===== config.mk =====
export PLATFORM = ihp-sg13g2
export DESIGN_NAME = smg_scan_ctrl_flat
export DESIGN_NICKNAME = d
export VERILOG_FILES = /design/src/rtl/smg_scan_if.sv /design/src/rtl/smg_scan_ctrl.sv /design/src/flat_wrapper.sv
export SDC_FILE = /design/constraint.sdc
export NUM_CORES = 1
export LEC_CHECK = 0
export ABC_CLOCK_PERIOD_IN_PS = 2700
export BUFFER_PORTS_ARGS = -buffer_cell sg13g2_buf_2
export CAP_MARGIN = 20
export CORE_ASPECT_RATIO = 0.8
export CORE_UTILIZATION = 30
export DETAILED_ROUTE_END_ITERATION = 16
export PLACE_DENSITY = 0.47
export SKIP_CTS_REPAIR_TIMING = 1
export SYNTH_ARGS = -nofsm -noshare
export SYNTH_HDL_FRONTEND = slang
export SYNTH_SLANG_ARGS = --single-unit

===== constraint.sdc =====
create_clock -name clk -period 2.7 [get_ports clk]
set_input_delay 0.27 -clock clk [delete_from_list [all_inputs] [get_ports clk]]
set_output_delay 0.27 -clock clk [all_outputs]
set_load 0.01 [all_outputs]

===== src/rtl/smg_scan_if.sv =====
// Signal bundle between the taxi-meter top level and the seven-segment scan sequencer.
// The top level drives the controls and BCD values; the sequencer drives the digit/mode selects.
interface smg_scan_if;
    logic        en;
    logic        auto_en;
    logic        key_mode;
    logic [15:0] fee;
    logic [15:0] distance;
    logic [1:0]  Bit_Sel;
    logic        d_m;
    logic        blank;
    logic        frame_done;
    logic        mode_chg;

    modport master (
        output en, auto_en, key_mode, fee, distance,
        input  Bit_Sel, d_m, blank, frame_done, mode_chg
    );

    modport slave (
        input  en, auto_en, key_mode, fee, distance,
        output Bit_Sel, d_m, blank, frame_done, mode_chg
    );
endinterface


===== src/rtl/smg_scan_ctrl.sv =====
// Digit-scan and fee/distance sequencer for the 4-digit seven-segment display.
// d_m only changes on frame boundaries, so one frame never mixes fee and distance digits.
module smg_scan_ctrl #(
    parameter int SCAN_DIV    = 50000,
    parameter int HOLD_FRAMES = 500,
    parameter int DEB_CYCLES  = 20
) (
    input  logic       clk,
    input  logic       rst_n,
    smg_scan_if.slave  bus
);

    localparam int PW = $clog2(SCAN_DIV);
    localparam int FW = (HOLD_FRAMES > 1) ? $clog2(HOLD_FRAMES) : 1;
    localparam int DW = (DEB_CYCLES > 1) ? $clog2(DEB_CYCLES) : 1;

    localparam logic [PW-1:0] PRE_LAST  = PW'(SCAN_DIV - 1);
    localparam logic [FW-1:0] HOLD_LAST = FW'(HOLD_FRAMES - 1);
    localparam logic [DW-1:0] DEB_LAST  = DW'(DEB_CYCLES - 1);

    localparam logic [0:0] ST_FEE  = 1'b0;
    localparam logic [0:0] ST_DIST = 1'b1;

    logic [PW-1:0] pre_cnt;
    logic [1:0]    bit_sel;
    logic [0:0]    state;
    logic          frame_done_q;
    logic          mode_chg_q;
    logic [FW-1:0] frame_cnt;
    logic          toggle_pending;
    logic          sync1;
    logic          sync2;
    logic [DW-1:0] deb_cnt;
    logic          key_state;
    logic          blank_c;
    logic [15:0]   shown;

    logic tick;
    logic boundary;
    logic key_diff;
    logic key_accept;
    logic press;
    logic do_toggle;

    assign tick       = bus.en && (pre_cnt == PRE_LAST);
    assign boundary   = tick && (bit_sel == 2'd3);
    assign key_diff   = (sync2 != key_state);
    assign key_accept = key_diff && (deb_cnt == DEB_LAST);
    assign press      = key_accept && sync2;
    // A pending press wins over auto expiry; both at once still give one toggle.
    assign do_toggle  = boundary && (toggle_pending || (bus.auto_en && (frame_cnt == HOLD_LAST)));

    // NOTE: every clocked register uses <= so all flops sample pre-edge values, like real hardware.
    always_ff @(posedge clk or negedge rst_n) begin
        if (!rst_n) begin
            pre_cnt      <= '0;
            bit_sel      <= 2'd0;
            frame_done_q <= 1'b0;
        end else begin
            frame_done_q <= boundary;
            if (tick) begin
                pre_cnt <= '0;
                bit_sel <= bit_sel + 2'd1;
            end else if (bus.en) begin
                pre_cnt <= pre_cnt + PW'(1);
            end
        end
    end

    always_ff @(posedge clk or negedge rst_n) begin
        if (!rst_n) begin
            state      <= ST_FEE;
            mode_chg_q <= 1'b0;
        end else begin
            mode_chg_q <= do_toggle;
            case (state)
                ST_FEE:  if (do_toggle) state <= ST_DIST;
                ST_DIST: if (do_toggle) state <= ST_FEE;
                default: state <= ST_FEE;
            endcase
        end
    end

    always_ff @(posedge clk or negedge rst_n) begin
        if (!rst_n) begin
            frame_cnt <= '0;
        end else if (!bus.auto_en) begin
            frame_cnt <= '0;
        end else if (boundary) begin
            if (toggle_pending || (frame_cnt == HOLD_LAST)) frame_cnt <= '0;
            else                                            frame_cnt <= frame_cnt + FW'(1);
        end
    end

    // A press landing on a boundary sets pending and is served at the following boundary.
    always_ff @(posedge clk or negedge rst_n) begin
        if (!rst_n)        toggle_pending <= 1'b0;
        else if (press)    toggle_pending <= 1'b1;
        else if (boundary) toggle_pending <= 1'b0;
    end

    always_ff @(posedge clk or negedge rst_n) begin
        if (!rst_n) begin
            sync1     <= 1'b0;
            sync2     <= 1'b0;
            deb_cnt   <= '0;
            key_state <= 1'b0;
        end else begin
            sync1 <= bus.key_mode;
            sync2 <= sync1;
            if (!key_diff) begin
                deb_cnt <= '0;
            end else if (key_accept) begin
                key_state <= sync2;
                deb_cnt   <= '0;
            end else begin
                deb_cnt <= deb_cnt + DW'(1);
            end
        end
    end

    // NOTE: blank_c gets a default before the case so no path leaves it unassigned (no latch).
    always_comb begin
        blank_c = 1'b0;
        shown   = (state == ST_DIST) ? bus.distance : bus.fee;
        case (bit_sel)
            2'd0:    blank_c = (shown[15:12] == 4'd0);
            2'd1:    blank_c = (shown[15:8]  == 8'd0);
            2'd2:    blank_c = (shown[15:4]  == 12'd0);
            default: blank_c = 1'b0;
        endcase
    end

    assign bus.Bit_Sel    = bit_sel;
    assign bus.d_m        = state[0];
    assign bus.blank      = blank_c;
    assign bus.frame_done = frame_done_q;
    assign bus.mode_chg   = mode_chg_q;

endmodule

===== src/flat_wrapper.sv =====
// flat-port wrapper written by rule: the top's interface ports become plain ports
module smg_scan_ctrl_flat 
#(
    parameter int SCAN_DIV    = 50000,
    parameter int HOLD_FRAMES = 500,
    parameter int DEB_CYCLES  = 20
)
  (clk, rst_n, bus_en, bus_auto_en, bus_key_mode, bus_fee, bus_distance, bus_Bit_Sel, bus_d_m, bus_blank, bus_frame_done, bus_mode_chg);
  smg_scan_if bus_i ();
  input  logic clk;
  input  logic rst_n;
  input wire logic [$bits(bus_i.en)-1:0] bus_en;
  input wire logic [$bits(bus_i.auto_en)-1:0] bus_auto_en;
  input wire logic [$bits(bus_i.key_mode)-1:0] bus_key_mode;
  input wire logic [$bits(bus_i.fee)-1:0] bus_fee;
  input wire logic [$bits(bus_i.distance)-1:0] bus_distance;
  output wire logic [$bits(bus_i.Bit_Sel)-1:0] bus_Bit_Sel;
  output wire logic [$bits(bus_i.d_m)-1:0] bus_d_m;
  output wire logic [$bits(bus_i.blank)-1:0] bus_blank;
  output wire logic [$bits(bus_i.frame_done)-1:0] bus_frame_done;
  output wire logic [$bits(bus_i.mode_chg)-1:0] bus_mode_chg;
  assign bus_i.en = bus_en;
  assign bus_i.auto_en = bus_auto_en;
  assign bus_i.key_mode = bus_key_mode;
  assign bus_i.fee = bus_fee;
  assign bus_i.distance = bus_distance;
  assign bus_Bit_Sel = bus_i.Bit_Sel;
  assign bus_d_m = bus_i.d_m;
  assign bus_blank = bus_i.blank;
  assign bus_frame_done = bus_i.frame_done;
  assign bus_mode_chg = bus_i.mode_chg;
  smg_scan_ctrl #(.SCAN_DIV(SCAN_DIV), .HOLD_FRAMES(HOLD_FRAMES), .DEB_CYCLES(DEB_CYCLES)) u_core (.clk(clk), .rst_n(rst_n), .bus(bus_i));
endmodule

==> results of run 1 <==
==> sequential cells by signal, summed over array words and instances, names as in the netlist <==
register and count:
u_core.pre_cnt 16, u_core.sync1 1, u_core.bus.mode_chg 1, u_core.toggle_pending 1, u_core.key_state 1, u_core.sync2 1, u_core.bus.Bit_Sel 2, u_core.bus.frame_done 1
u_core.deb_cnt 5, u_core.frame_cnt 9, u_core.bus.d_m 1
==> metrics by stage <==
step | hold slack [ns] | power (uW) | util, % | cells | setup slack, ns
after floorplan | 0.184 | 931 | - | 197 | 1.40
after global placement | 0.186 | 964 | 33.4 | 235 | 0.983
after detailed placement | 0.185 | 966 | 33.4 | 235 | 0.975
after CTS | 0.121 | 1220 | 34.6 | 245 | 1.11
after global routing | 0.0958 | 1260 | 34.6 | 245 | 1.00
final | 0.134 | 1210 | 34.6 | 245 | 1.13
==> power by group <==
group	total [uW]	switching, uW	internal (uW)
clock network	251	128	123
logic	71.3	29.1	42.2
registers	883	33.8	849
==> kinds of logic after synthesis <==
kind of cell	Yosys count	synth area share, %
flops	39	54.6
simple gates	93	24.5
buf+inv	14	3.53
mux	2	1.04
compound gates	27	7.20
xor+xnor	22	9.12
==> final timing paths <==
path,end,slack [ns]
max in group asynchronous,u_core.pre_cnt[5],1.88
min in group asynchronous,u_core.bus.Bit_Sel[0],0.30
hold / removal,u_core.sync1,0.13
hold reg to reg,u_core.sync2,0.20
setup / recovery,u_core.frame_cnt[2],1.13
setup reg to reg,u_core.frame_cnt[2],1.13
==> worst max-delay path, stage by stage (launching register included) <==
cell	delay, ns
dfrbpq_1	0.22
and4_1	0.25
nand4_1	0.18
or3_1	0.27
buf_1	0.20
or4_1	0.24
a21oi_1	0.08
==> per-layer routing <==
metal | up-vias | GRT usage (%)
Metal1 | 813 | -
Metal2 | 607 | 10.1
Metal4 | 0 | 0
Metal3 | 13 | 6.43
Metal5 | - | 0
==> Yosys cell counts <==
master    instances
nand3b_1          1
or3_2             1
and4_1            3
buf_1             1
inv_1             8
a22oi_1           4
xnor2_1          14
and2_1           10
o21ai_1          10
nand4_1           8
nor2b_1           6
or4_1             2
nand3_1          11
nor2_1           20
dfrbpq_1         39
xor2_1            8
buf_4             2
a21oi_1          13
nor3_1            7
nand2b_1          3
mux2_1            2
buf_8             1
buf_2             1
or3_1             1
nor4_1            7
nand2_1          11
nor2_2            2
inv_4             1
==> layout make-up <==
class                           count  area, um^2  share of cell area, %
Clock buffer                        9         131                   3.31
Clock inverter                      1        5.44                  0.138
Timing Repair Buffer               43         374                   9.48
Multi-Input combinational cell    144        1470                   37.2
Inverter                            9        54.4                   1.38
Sequential cell                    39        1910                   48.5
==> flow_summary.ini, run 1 <==
[run_status]
status = complete, no violations

[layout]
final_net_count = 283
finalInstanceArea_um2 = 3940
n_antenna_cell = 0
fillerInstances = 759
layout_common_cells = dfrbpq_1, buf_2, nor2_1
final_common_cell = dfrbpq_1
area_growth_pct = 12.6
layout-drive-gt1-share_pct = 19.2

[timing]
slew_headroom_pct = 81.9
drv_slew = 0
finClkSkew_ns = 0.00299
finalSetupTns_ns = 0
period_share_pct = 58.1
min_period_ns = 1.57
fanout_violations = 0
finalHoldViolations = 0
final-setup-viol-count = 0
tightest_slew_ns = 0.453
max_freq_ghz = 0.638
rsz0062_at_grt = no

[route]
first_pass_iters = 4
route.detailed.drc = 0
routed_wl_um = 5630
dr_wl_metal4_um = 47
wl_metal3_um = 2320
viasPerCell = 5.85
drt-metal2-wl_um = 3270
final_antenna_net_count = 0
wl_per_cell_um = 23.0
highest_layer = Metal4
drt-initial-drc-count = 76
vias = 1433

[floorplanning]
core_area_um2 = 11400
rows = 25
fp.dieW_um = 156
io_pins = 43
dieArea_um2 = 20500
start_util_pct = 30.7
num_tap_cells = 0
die_y_um = 132

[grt]
grt_max_degree = 9
grt_pass1_wl_um = 9230
grt_pass1_vias = 1542
antenna_found_initial = 0
gr-total-overflow = 0
grt_use_total_pct = 4.03

[synthesis]
yosys_warnings = 1
synth_cell_types = 28
postSynthRegisterBits = 39
synth_cells = 197
synth.area.top_cells = dfrbpq_1, xnor2_1, nor2_1
syn_area_um2 = 3500
synth_top_area_share_pct = 54.6
post_synth.cell_area_avg_um2 = 17.8
synth_top_area_cell = dfrbpq_1
ys_seq_area_share_pct = 54.6
synth_fp_nets = 234

[clocking]
clock-sinks = 39
cts-buffers-inserted = 9
clk_pin_slew_ns = 0.04
clockBufferDepth = 2
tritoncts = done
clock_latency_ns = 0.22
cts-root-buf = buf_4
cts_max_level = 3

[critical_path]
arrival_ns = 1.66
worst-r2r-cell-count = 6
reg2reg_from = u_core.pre_cnt[0]
startpoint = u_core.pre_cnt[0]
cp-end-kind = flip-flop
critPathKind = flip-flop to flip-flop
path_max_fanout = 8
startpoint_type = flip-flop
critPathRequiredTime_ns = 2.80

[power_and_ir_drop]
ir_worst_vdd_mv = 5.35
p_leak_uw = 0.477
powerDensity_nw_per_um2 = 306

[flow_run]
drv_cap = 0

[place]
placement.io_buffers = 34
dpl_cell_area_um2 = 3800
routabilityCongestion = 0.452
dp.final_hpwl_um = 4340

[worst_hold_path]
min_delay_path_depth = 1
hold_path_class = input port to flip-flop
hp-start = bus_key_mode
Power figures use the tool's default switching activity.
==> run 2: changes to the inputs <==
--- a/config.mk
+++ b/config.mk
@@ -5,13 +5,13 @@
 export SDC_FILE = /design/constraint.sdc
 export NUM_CORES = 1
 export LEC_CHECK = 0
-export ABC_CLOCK_PERIOD_IN_PS = 2700
+export ABC_CLOCK_PERIOD_IN_PS = 1350
 export BUFFER_PORTS_ARGS = -buffer_cell sg13g2_buf_2
 export CAP_MARGIN = 20
 export CORE_ASPECT_RATIO = 0.8
 export CORE_UTILIZATION = 30
 export DETAILED_ROUTE_END_ITERATION = 16
-export PLACE_DENSITY = 0.47
+export PLACE_DENSITY = 0.49
 export SKIP_CTS_REPAIR_TIMING = 1
 export SYNTH_ARGS = -nofsm -noshare
 export SYNTH_HDL_FRONTEND = slang
==> constraint.sdc (replaced) <==
create_clock -name clk -period 1.35 [get_ports clk]
set_input_delay 0.135 -clock clk [delete_from_list [all_inputs] [get_ports clk]]
set_output_delay 0.135 -clock clk [all_outputs]
set_load 0.01 [all_outputs]
==> run 2 against run 1 <==
Net effect:
- maximum frequency is 26% higher
- critical path depth stayed put
- sequential cell count stayed put
- first-iteration DRC count is 36% lower
==> flow_summary.ini, run 2 (same netlist as run 1, synthesis figures left out) <==
[run_status]
status = complete, no violations

[timing]
drv_slew = 0
finClkSkew_ns = 0.00566
fanout_violations = 0
period_share_pct = 92.3
finalSetupTns_ns = 0
slew_headroom_pct = 88.3
max_freq_ghz = 0.803
worst_slack_ns = 0.104
final-setup-viol-count = 0
rsz0062_at_grt = no
tightest_slew_ns = 0.294
min_period_ns = 1.25
finalHoldViolations = 0
whs_ns = 0.130

[critical_path]
r2r-end = u_core.frame_cnt[2]
arrival_ns = 1.35
critPathRequiredTime_ns = 1.46
reg2reg_slack_ns = 0.10
cp-end-kind = flip-flop
startpoint_type = flip-flop
reg2reg_from = u_core.pre_cnt[2]
worst-r2r-cell-count = 6
path_max_fanout = 3
critPathKind = flip-flop to flip-flop

[route]
drt-metal2-wl_um = 3430
highest_layer = Metal4
wl_metal3_um = 2350
wl_per_cell_um = 22.6
dr_wl_metal4_um = 45
final_antenna_net_count = 0
route.detailed.drc = 0
drt-initial-drc-count = 49
routed_wl_um = 5820
first_pass_iters = 4
vias = 1551
viasPerCell = 6.04

[place]
placement.io_buffers = 34
dp.final_hpwl_um = 4450
dp_slack_ns = 0.0613
routabilityCongestion = 0.451
dpl_cell_area_um2 = 3910

[layout]
top_register = u_core.pre_cnt
layout_common_cells = dfrbpq_1, buf_2, nor2_1
area_growth_pct = 16.4
top_regs = u_core.pre_cnt: 16 flops, u_core.frame_cnt: 9 flops, u_core.deb_cnt: 5 flops
final_common_cell = dfrbpq_1
finalInstanceArea_um2 = 4070
n_antenna_cell = 0
largest_reg_flops = 16
final_net_count = 295
layout-drive-gt1-share_pct = 20.6

[grt]
grt_max_degree = 9
gr-total-overflow = 0
grt_pass1_wl_um = 9730
antenna_found_initial = 0
grt_pass1_vias = 1658
grt_use_total_pct = 4.19

[worst_hold_path]
hold_path_class = input port to flip-flop
min_delay_worst_endpoint = u_core.bus.mode_chg
min_delay_path_depth = 3
hp-start = bus_auto_en

[floorplanning]
core_area_um2 = 11400
fp.dieW_um = 156
io_pins = 43
rows = 25
die_y_um = 132
num_tap_cells = 0
start_util_pct = 30.7
dieArea_um2 = 20500

[power_and_ir_drop]
p_leak_uw = 0.469
power_frac_clock_pct = 20.9
power.share.sequential_pct = 72.3
powerDensity_nw_per_um2 = 597
internal_power_uw = 2040
combPwrFrac_pct = 6.7
sw_frac_of_total_pct = 16.0
power_switching_uw = 389
ir_worst_vdd_mv = 4.21

[clocking]
clock-sinks = 39
clk_pin_slew_ns = 0.05
tritoncts = done
cts_max_level = 3
clockBufferDepth = 2
clock_latency_ns = 0.23
cts-root-buf = buf_4
cts-buffers-inserted = 9

[flow_run]
drv_cap = 0
## run 2: through the flow
stage / utilization, % / power, uW / instances
3_5_place_dp: 34.4 / 1940 / 245
5_1_grt: 35.8 / 2540 / 257
2_1_floorplan: - / 1860 / 197
6_report: 35.8 / 2430 / 257
4_1_cts: 35.6 / 2460 / 255
3_3_place_gp: 34.4 / 1940 / 245
## run 2: power by group through the flow
stage / sequential (uW) / combinational [uW] / clock [uW]
2_1_floorplan: 1770 / 95.2 / 0
3_3_place_gp: 1780 / 161 / 0
3_5_place_dp: 1770 / 167 / 0
4_1_cts: 1760 / 164 / 536
5_1_grt: 1770 / 187 / 581
6_report: 1760 / 164 / 508
## run 2: worst max path at each step
stage	startpoint	slack (ns)	to
after floorplan	u_core.pre_cnt[0]	0.12	u_core.frame_cnt[2]
after global placement	bus_en	0.08	u_core.frame_cnt[6]
after detailed placement	bus_en	0.06	u_core.frame_cnt[6]
after CTS	u_core.pre_cnt[2]	0.06	u_core.frame_cnt[4]
after global routing	u_core.pre_cnt[2]	0.004	u_core.pre_cnt[15]
final	u_core.pre_cnt[2]	0.10	u_core.frame_cnt[2]
## run 2: layout make-up
| type | count | area [um^2] |
|---|---|---|
| fillers | 758 | 7310 |
| flip-flops and latches | 39 | 1910 |
| multi-input cells | 144 | 1470 |
| repair buffers | 55 | 504 |
| clock buffers | 9 | 131 |
| inverters | 9 | 54.4 |
| clock inverters | 1 | 5.44 |
## run 2: routing by layer
| layer | global-route usage, % | up-vias |
|---|---|---|
| Metal3 | 6.46 | 19 |
| Metal2 | 10.7 | 688 |
| Metal4 | 0 | 0 |
| Metal5 | 0 | - |
| Metal1 | - | 844 |
## run 2: critical path, stage by stage, from the launching register on
cell,delay [ns]
dfrbpq_1,0.20
and4_1,0.19
nand4_1,0.16
or3_1,0.22
buf_1,0.09
or4_1,0.20
a21oi_1,0.07
